==> src/rtl/count_mod_updown_pkg.sv <==
// -----------------------------------------------------------------------------
// count_mod_updown_pkg
// Shared constants for the up/down modulo counter family.
//   CNT_UP / CNT_DN     : values of the up_dn input selecting count direction
//   CNT_WRAP / CNT_SAT  : values of the SATURATE parameter selecting the
//                         behaviour at the ends of the count range
// -----------------------------------------------------------------------------
package count_mod_updown_pkg;

    localparam logic CNT_UP = 1'b1;
    localparam logic CNT_DN = 1'b0;

    localparam int CNT_WRAP = 0;
    localparam int CNT_SAT  = 1;

endpackage : count_mod_updown_pkg

==> src/rtl/count_prescaler.sv <==
// -----------------------------------------------------------------------------
// count_prescaler
// Divides the enable stream: counts enabled cycles 0..PRESCALE-1 and raises
// tick on the enabled cycle where the count sits at PRESCALE-1, after which the
// count returns to 0. Cycles with en low hold the count.
// Ports:
//   clk     in  rising-edge clock
//   rst     in  asynchronous reset, active-high (count -> 0)
//   en      in  enable; only enabled cycles advance the count
//   restart in  synchronous return of the count to 0 (counter clear/load)
//   tick    out one-cycle step strobe (combinational from count and en)
// -----------------------------------------------------------------------------
module count_prescaler #(
    parameter int PRESCALE = 2
) (
    input  logic clk,
    input  logic rst,
    input  logic en,
    input  logic restart,
    output logic tick
);

    localparam int PW = (PRESCALE > 1) ? $clog2(PRESCALE) : 1;
    localparam logic [PW-1:0] LAST = PW'(PRESCALE - 1);

    logic [PW-1:0] pcount_q;
    logic [PW-1:0] pcount_d;

    // tick is deliberately not gated by restart; the counter top gives
    // clr/load priority over the step itself.
    assign tick = en & (pcount_q == LAST);

    always_comb begin
        pcount_d = pcount_q;
        if (restart) begin
            pcount_d = '0;
        end else if (en) begin
            pcount_d = (pcount_q == LAST) ? '0 : pcount_q + 1'b1;
        end
    end

    always_ff @(posedge clk or posedge rst) begin
        if (rst) begin
            pcount_q <= '0;
        end else begin
            pcount_q <= pcount_d;
        end
    end

endmodule : count_prescaler

==> src/rtl/count_mod_updown.sv <==
// -----------------------------------------------------------------------------
// count_mod_updown
// Parametrised synchronous up/down modulo-MODULUS counter with prescaled
// enable, sync clear, clamped parallel load, wrap or saturate at the range
// ends, terminal count / carry-out for cascading and a sticky overflow flag.
// Ports:
//   clk     in  rising-edge clock
//   rst     in  asynchronous reset, active-high
//   en      in  count enable (through the prescaler)
//   up_dn   in  1 = count up, 0 = count down
//   clr     in  synchronous clear to 0 (highest priority)
//   load    in  synchronous load of data (clamped to MODULUS-1)
//   data    in  load value
//   ovf_clr in  clears the sticky overflow flag
//   out     out registered count
//   tc      out terminal count for the current direction (combinational)
//   co      out carry/borrow out = tc & tick, feeds en of the next stage
//   ovf     out sticky: a step was attempted at terminal count
// -----------------------------------------------------------------------------
module count_mod_updown
    import count_mod_updown_pkg::*;
#(
    parameter int WIDTH     = 8,
    parameter int MODULUS   = 256,
    parameter int SATURATE  = 0,
    parameter int RESET_VAL = 0,
    parameter int PRESCALE  = 1
) (
    input  logic             clk,
    input  logic             rst,
    input  logic             en,
    input  logic             up_dn,
    input  logic             clr,
    input  logic             load,
    input  logic [WIDTH-1:0] data,
    input  logic             ovf_clr,
    output logic [WIDTH-1:0] out,
    output logic             tc,
    output logic             co,
    output logic             ovf
);

    localparam logic [WIDTH-1:0] MAX_VAL = WIDTH'(MODULUS - 1);
    localparam logic [WIDTH-1:0] RST_VAL = WIDTH'(RESET_VAL);

    logic [WIDTH-1:0] out_q;
    logic [WIDTH-1:0] out_d;
    logic             ovf_q;
    logic             ovf_d;
    logic             tick;
    logic             step;
    logic             restart;

    assign restart = clr | load;

    // With no division the prescaler is pure overhead, so en is the tick.
    generate
        if (PRESCALE == 1) begin : g_no_prescale
            assign tick = en;
        end else begin : g_prescale
            count_prescaler #(
                .PRESCALE (PRESCALE)
            ) u_prescaler (
                .clk     (clk),
                .rst     (rst),
                .en      (en),
                .restart (restart),
                .tick    (tick)
            );
        end
    endgenerate

    always_comb begin
        tc = 1'b0;
        case (up_dn)
            CNT_UP:  tc = (out_q == MAX_VAL);
            CNT_DN:  tc = (out_q == '0);
            default: tc = 1'b0;
        endcase
    end

    assign co  = tc & tick;
    assign out = out_q;
    assign ovf = ovf_q;

    // Next count: clr beats load beats step. Loads above the range clamp to
    // the top value so out never leaves 0..MODULUS-1.
    always_comb begin
        out_d = out_q;
        step  = 1'b0;
        if (clr) begin
            out_d = '0;
        end else if (load) begin
            out_d = (data > MAX_VAL) ? MAX_VAL : data;
        end else if (tick) begin
            step = 1'b1;
            case (up_dn)
                CNT_UP: begin
                    if (out_q == MAX_VAL) begin
                        out_d = (SATURATE == CNT_WRAP) ? '0 : out_q;
                    end else begin
                        out_d = out_q + 1'b1;
                    end
                end
                CNT_DN: begin
                    if (out_q == '0) begin
                        out_d = (SATURATE == CNT_SAT) ? out_q : MAX_VAL;
                    end else begin
                        out_d = out_q - 1'b1;
                    end
                end
                default: out_d = out_q;
            endcase
        end
    end

    // Sticky overflow: a real step at terminal count sets it, and a set on
    // the same edge as ovf_clr wins.
    always_comb begin
        ovf_d = ovf_q;
        if (ovf_clr) begin
            ovf_d = 1'b0;
        end
        if (step && tc) begin
            ovf_d = 1'b1;
        end
    end

    always_ff @(posedge clk or posedge rst) begin
        if (rst) begin
            out_q <= RST_VAL;
            ovf_q <= 1'b0;
        end else begin
            out_q <= out_d;
            ovf_q <= ovf_d;
        end
    end

endmodule : count_mod_updown

==> config.mk <==
export PLATFORM = asap7
export DESIGN_NAME = count_mod_updown
export DESIGN_NICKNAME = d
export VERILOG_FILES = /design/src/rtl/count_mod_updown_pkg.sv /design/src/rtl/count_prescaler.sv /design/src/rtl/count_mod_updown.sv
export SDC_FILE = /design/constraint.sdc
export NUM_CORES = 1
export LEC_CHECK = 0
export ABC_AREA = 1
export BUFFER_PORTS_ARGS = -buffer_cell BUFx4_ASAP7_75t_R
export CAP_MARGIN = 0
export CORE_ASPECT_RATIO = 0.75
export CORE_MARGIN = 1.2
export CORE_UTILIZATION = 50
export CORNER = BC
export DETAILED_ROUTE_END_ITERATION = 6
export GPL_ROUTABILITY_DRIVEN = 0
export PLACE_DENSITY = 0.84
export SYNTH_ARGS = -nofsm -noshare
export SYNTH_HDL_FRONTEND = slang
export SYNTH_SLANG_ARGS = --single-unit
==> constraint.sdc <==
# times in ps, capacitances in fF
create_clock -name clk -period 200 [get_ports clk]
set_input_delay 20 -clock clk [delete_from_list [all_inputs] [get_ports clk]]
set_output_delay 20 -clock clk [all_outputs]
set_load 5 [all_outputs]
==> flow_summary.ini, run 1 <==
[floorplanning]
num_rows = 17
start_util = 0.527
ioPinCount = 26
fp.dieW_um = 8.76
die_y_um = 7.17
core_area_um2 = 28.8
dieArea_um2 = 62.7

[job]
drv_cap = 0

[drt]
wire_per_inst_um = 1.79
final_antenna_net_count = 0
wl_m3_um = 193
remaining_drc_errors = 0
via_per_inst = 6.15
drt-m2-wl_um = 146
vias = 1316
route.m4.wl_um = 30
drtIter0Drc = 12
dr.pass1.iters = 2
drt_wl_total_um = 382

[sta]
finalSetupViolCount = 0
holdWs_ps = 6.31
period_minus_slack_ps = 199
skew_ps = 2.45
rsz0062_at_grt = true
fmax_mhz = 5020
relSlewSlack = 0.805
fin_crit_sh = 0.996
maxSlewViolCount = 0
hold_violations = 0
tightestPinTransition_ps = 62.5

[clocking]
clock_sinks = 9
cts_max_level = 1
numCtsBuffers = 3
cts_buffer_depth = 2
cts_tree = done
clk_pin_slew_ps = 17
clk_latency_ps = 30
cts-root-buf = BUFx2

[worst_setup_path]
end_kind = output pin
critPathTopFamily = flip-flops
required_ps = 180
crit_chain = AND3x4, AND4x1, OAI21x1, INVx1, BUFx6f
worst_ep_arrival_time_ps = 179
start_kind = flip-flop
path_class = flip-flop to output pin
slowest_stage = DFFASRHQNx1
slowest_delay_ps = 60
crit_fanout = 5
cp_num_buf_inv = 2

[power_and_ir_drop]
p_per_area_mw_per_mm2 = 14800
leakagePower_uw = 0.0123
vdd_ir_drop_max_mv = 3.67
power_uw = 310

[global_routing]
grt.total_usage = 0.0738
overflow = 0
grt_pass1_vias = 1241
grt_max_degree = 10
grt_pass1_wl_um = 581

[cells_and_area]
layout.nets = 196
seq_area_um2 = 3.41
area_growth_pct = 37.9
fin_util = 0.727
diodes = 0
multi_input_area_um2 = 9.87
nFillCells = 147
stdcell_count = 214
drive_gt1_frac = 0.456
final_design_area_no_fill_um2 = 20.9

[synthesis]
synth_top_area_cell = DFFASRHQNx1
synth_area_per_cell_um2 = 0.120
synthTopCellsByCount = 22 x OAI21x1, 16 x INVx1, 11 x NAND2x1
ys.flop_type = DFFASRHQNx1
synthArstFlopShare = 1.00
ys_seq_area_frac = 0.225
netlist_area_um2 = 15.1
ys_ff_latch = 9
synth.most_common_cell = OAI21x1
synth_area_leaders = DFFASRHQNx1 23%, OAI21x1 17%, NAND2x1 6.4%
synth.top_cell.area_share = 0.225
yosysUniqueCellTypes = 24
yosysWarnings = 1
syn-instance-count = 126

[place]
post-place-cells = 194
io_buffers = 25
dpl-instance-area_um2 = 18.7
hpwl_um = 267

[min_path]
hp-class = input port to asynchronous set/reset pin

[outcome]
outcome = finished, final reports clean
==> metrics by stage <==
step	setup TNS, ps	setup slack, ps
6_report	0	0.806
5_1_grt	-7.93	-5.20
4_1_cts	0	1.06
3_5_place_dp	0	19.5
3_3_place_gp	0	21.7
2_1_floorplan	0	25.2
==> path summary, 6_finish.rpt <==
kind / from / end / slack [ps] / cells past startpoint
max: out[6] / co / 0.8 / 5
min: rst / ovf / 6 / 2
max reg2reg: out[0] / out[4] / 20 / 9
min reg2reg: ovf / ovf / 54 / 2
max in group asynchronous: rst / out[3] / 181 / 2
min in group clk: data[7] / out[7] / 8 / 3
==> logic make-up after synthesis <==
| logic type | synth area share |
|---|---|
| compound gates | 0.320 |
| buf+inv | 0.132 |
| flops | 0.225 |
| other cells | 0.00289 |
| simple gates | 0.321 |
==> flip-flops by register name (all words and copies together), names as in the netlist <==
name / cells
out: 8
ovf: 1
==> power breakdown <==
| group | internal, uW | switching [uW] | total, uW |
|---|---|---|---|
| logic | 72.1 | 91.3 | 163 |
| registers | 55.6 | 8.39 | 64.0 |
| clock network | 53.6 | 28.7 | 82.2 |
==> layout make-up <==
type	instances	area share
inverter	22	0.0509
multi-input combinational	88	0.472
timing repair buffer	48	0.225
sequential	9	0.163
tap	34	0.0475
clock buffer	4	0.0216
tie	9	0.0188
==> layer usage <==
layer  global-route usage  share of wire
M5                 0.0148          0.029
M4                 0.0287          0.079
M2                  0.154           0.38
M7                      0              0
M6                      0              0
M3                  0.159           0.51
==> timing repair <==
action                                  in CTS  in global routing
pin swaps                                    4                  5
resized for setup                            3                  5
cloned                                       0                  0
endpoints found under the setup margin       2                  2
hold buffers                                 0                  0
setup buffers                                9                  7
==> placed cells by master (no fill, tap or decap), types with 5 or more instances in the layout <==
master / count
DFFASRHQNx1: 9
AOI21x1: 8
NAND2x2: 5
OA21x2: 5
OAI21x1: 22
BUFx4: 23
BUFx3: 22
NOR2x2: 6
NOR2x1: 9
NAND2x1: 11
AO21x1: 8
INVx2: 5
TIEHIx1: 9
INVx1: 16
Note: power is estimated with default switching activity, not from simulation.
==> run 2, diff against run 1 <==
- SETUP_SLACK_MARGIN: default -> 10.0
- clock period: 200 -> 250 ps (I/O delays scaled with it)
==> flow_summary.ini, run 2 (synthesis gave the netlist of run 1 again) <==
[clocking]
cts_hold_buf = 0
cts_buffer_depth = 2
clock_sinks = 9
cts-root-buf = BUFx2
clk_latency_ps = 30
numCtsBuffers = 3
cts_max_level = 1
clk_pin_slew_ps = 15
cts_setup_buffers = 0
cts_tree = done
cts_resized = 0

[cells_and_area]
multi_input_area_um2 = 9.70
drive_gt1_frac = 0.381
most-common-layout-cells = 25 x BUFx4, 22 x OAI21x1, 16 x INVx1
stdcell_count = 194
final_design_area_no_fill_um2 = 18.7
nFillCells = 164
largest_reg_flops = 8
seq_area_um2 = 3.41
diodes = 0
layout_commonest_cell = BUFx4
layout.nets = 176
area_growth_pct = 23.6

[drt]
drtIter0Drc = 3
drt-m2-wl_um = 129
drt_wl_total_um = 324
final_antenna_net_count = 0
remaining_drc_errors = 0
dr.pass1.iters = 2
wl_m3_um = 147
vias = 1178
via_per_inst = 6.07
wire_per_inst_um = 1.67
route.m4.wl_um = 34

[job]
drv_cap = 0

[place]
dpl-instance-area_um2 = 18.1
io_buffers = 25
hpwl_um = 257
post-place-cells = 187
placement.setup.worst_slack_ps = 51.3

[sta]
hold_violations = 0
skew_ps = 1.63
maxSlewViolCount = 0
rsz0062_at_grt = false
fin_setup_tns_ps = 0
period_minus_slack_ps = 231
setup_slack_ps = 18.6
fin_crit_sh = 0.926
fmax_mhz = 4320
finalSetupViolCount = 0
tightestPinTransition_ps = 65.7
holdWs_ps = 11.7
relSlewSlack = 0.795

[power_and_ir_drop]
p_sw_frac = 0.469
vdd_ir_drop_max_mv = 1.94
pwr-share-seq = 0.273
p_int_uw = 110
p_per_area_mw_per_mm2 = 11000
clockPowerShare = 0.212
comb_power_share = 0.516
power_switching_uw = 97.0
leakagePower_uw = 0.00982

[global_routing]
grt.total_usage = 0.0652
grt_pass1_wl_um = 508
grt_max_degree = 10
grt_pass1_vias = 1074
overflow = 0

[min_path]
hp-class = input port to flip-flop

[outcome]
outcome = finished, final reports clean

[worst_setup_path]
worst_ep_arrival_time_ps = 206
crit_fanout = 5
end_kind = output pin
slowest_delay_ps = 64
required_ps = 225
crit_chain = NOR2x2, NAND2x2, NOR2x2, AND2x2, OAI21x1, INVx1, BUFx4
path_class = flip-flop to output pin
slowest_stage = DFFASRHQNx1
start_kind = flip-flop
cpMostUsedCell = NOR2x2

[floorplanning]
core_area_um2 = 28.8
die_y_um = 7.17
num_rows = 17
ioPinCount = 26
fp.dieW_um = 8.76
dieArea_um2 = 62.7
start_util = 0.527
[run 2: cell types whose count changed in the layout (fill, tap and decap cells not counted)]
cell	change
BUFx3	-20
BUFx4	+2
BUFx6f	-2
AND2x2	+1
AND2x4	-1
AND3x1	+1
AND3x4	-1
BUFx12	-1
BUFx2	+1
[run 2: final cells by class]
cell class                 instances  share of cell area
inverter                          22              0.0569
multi-input combinational         88               0.518
clock buffer                       4              0.0156
tap                               34              0.0530
timing repair buffer              28               0.153
sequential                         9               0.182
tie                                9              0.0210
[run 2: final timing paths]
path / endpoint / start / slack, ps / cells after the start
max in group asynchronous: out[3] / rst / 227 / 2
min reg2reg: ovf / ovf / 52 / 2
max reg2reg: out[7] / out[4] / 71 / 7
max: co / out[1] / 19 / 7
min in group asynchronous: out[4] / rst / 12 / 2
min: ovf / en / 12 / 3
[run 2: routing by layer]
layer	vias up	GRT usage	part of all wire
M1	461	-	-
M2	629	0.147	0.40
M3	73	0.123	0.45
M4	15	0.0281	0.10
M5	0	0.0205	0.037
M6	0	0	0
M7	-	0	0
[run 2: power by group through the flow]
stage | Sequential [uW] | Combinational (uW) | Clock (uW)
2_1_floorplan | 52.0 | 90.5 | 0
3_3_place_gp | 59.1 | 99.7 | 0
3_5_place_dp | 59.5 | 101 | 0
4_1_cts | 58.5 | 101 | 43.3
5_1_grt | 56.9 | 111 | 45.3
6_report | 56.4 | 107 | 43.8
[run 2: per-stage QoR]
step	total power [uW]	util
global placement	159	0.630
detailed placement	160	0.630
CTS	203	0.640
global route	213	0.651
finish	207	0.651
floorplan	143	-
[run 2: worst max-delay path: cells and delay by family (launching register included)]
kind                   cells  cell delay (ps)
AO/OA/AOI/OAI              1               11
flip-flops                 1               64
AND/OR/NAND/NOR            4               70
buffers and inverters      2               28
==> run 3, diff against run 2 <==
- CELL_PAD_IN_SITES_DETAIL_PLACEMENT: default -> 0
- CELL_PAD_IN_SITES_GLOBAL_PLACEMENT: default -> 1
- CORE_UTILIZATION: 50 -> 45
- PLACE_DENSITY: 0.84 -> 0.95
==> flow_summary.ini, run 3 (synthesis gave the netlist of run 1 again) <==
[worst_setup_path]
slowest_stage = DFFASRHQNx1
path_class = flip-flop to output pin
critPathTopFamily = simple AND/OR/NAND/NOR gates
start_kind = flip-flop
worst_ep_arrival_time_ps = 206
crit_fanout = 5
timing.rr.end = out[7]
crit_chain = NOR2x2, NAND2x2, NOR2x2, AND2x2, OAI21x1, INVx1, BUFx4
end_kind = output pin
rr_worst_depth = 7
reg2reg_from = out[4]
worstSetupEndpoint = co
required_ps = 225
cp_num_buf_inv = 2
cp.depth = 7
r2r_slack_ps = 73
slowest_delay_ps = 64
cp-startpoint = out[1]
cpMostUsedCell = NOR2x2

[min_path]
hp-class = input port to flip-flop

[cells_and_area]
diodes = 0
most-common-layout-cells = 25 x BUFx4, 22 x OAI21x1, 16 x INVx1
final_design_area_no_fill_um2 = 18.5
layout.nets = 174
drive_gt1_frac = 0.373
largest_reg_flops = 8
layout_commonest_cell = BUFx4
area_growth_pct = 22.4

[floorplanning]
core_area_um2 = 32.3
start_util = 0.469
num_rows = 18
ioPinCount = 26
dieArea_um2 = 67.6
die_y_um = 7.42
fp.dieW_um = 9.10

[drt]
via_per_inst = 6.04
final_antenna_net_count = 0
wire_per_inst_um = 1.64
vias = 1171
remaining_drc_errors = 0
dr.pass1.iters = 2
drt_wl_total_um = 319
drtIter0Drc = 13

[clocking]
cts_hold_buf = 0
cts_max_level = 1
cts_buffer_depth = 2
cts_setup_buffers = 0
numCtsBuffers = 3
clock_sinks = 9
cts_tree = done
clk_pin_slew_ps = 14
cts_resized = 0
cts-root-buf = BUFx2
clk_latency_ps = 29

[sta]
fin_crit_sh = 0.924
rsz0062_at_grt = false
tightestPinTransition_ps = 67.7
finalSetupViolCount = 0
relSlewSlack = 0.789
maxSlewViolCount = 0
fin_setup_tns_ps = 0
hold_violations = 0
skew_ps = 1.48
period_minus_slack_ps = 231
fmax_mhz = 4330

[outcome]
outcome = finished, final reports clean

[global_routing]
grt_pass1_vias = 1130
grt.total_usage = 0.0611
grt_max_degree = 10
overflow = 0
grt_pass1_wl_um = 524

[power_and_ir_drop]
vdd_ir_drop_max_mv = 2.25
p_per_area_mw_per_mm2 = 10900
leakagePower_uw = 0.00954

[place]
io_buffers = 25
hpwl_um = 257
dpl-instance-area_um2 = 18.3

[job]
drv_cap = 0
-- run 3: cell types whose count changed in the layout (fill, tap and decap cells not counted), sizes merged --
| cell | change |
|---|---|
| BUF | -2 |
-- run 3: cell type report --
cell class | count | area, um2
flip-flops and latches | 9 | 3.41
inverters | 22 | 1.06
repair buffers | 26 | 2.64
clock buffers | 4 | 0.292
multi-input cells | 88 | 9.70
tie cells | 9 | 0.394
well taps | 36 | 1.05
fillers | 197 | 13.7
-- run 3: report_power, final --
part / switching (uW) / internal (uW)
clock network: 20.6 / 21.2
registers: 12.4 / 44.6
logic: 61.0 / 41.9
total: 94.0 / 108
-- run 3: how the worst min path moves through the flow --
stage                     from     end  slack (ps)  cells after the start
after detailed placement   rst  out[7]          45                      2
after global routing        en     ovf          12                      3
final                       en     ovf          12                      3
after floorplan            rst  out[0]          22                      1
after global placement     rst     ovf          44                      2
after CTS                   en     ovf          12                      3
-- run 3: through the flow --
stage | utilization | setup WS [ps] | hold slack, ps | std cells | power (uW)
2_1_floorplan | - | 70.2 | 22.1 | 134 | 143
3_3_place_gp | 0.565 | 56.2 | 44.3 | 190 | 160
3_5_place_dp | 0.565 | 53.4 | 44.9 | 190 | 161
4_1_cts | 0.575 | 18.5 | 12.1 | 194 | 203
5_1_grt | 0.575 | 11.9 | 11.6 | 194 | 210
6_report | 0.575 | 19.1 | 12.5 | 194 | 202
-- run 3: worst min-delay path: cells and delay by family --
family,cells,cell delay (ps)
AOI/OAI and AO/OA,2,13
buffers and inverters,1,16
-- run 3: routing by layer --
layer	track usage	wire (um)	vias to the layer above
M7	0	0	-
M6	0	0	0
M5	0.0253	15	0
M4	0.0312	38	16
M3	0.102	140	59
M2	0.144	125	639
M1	-	-	457
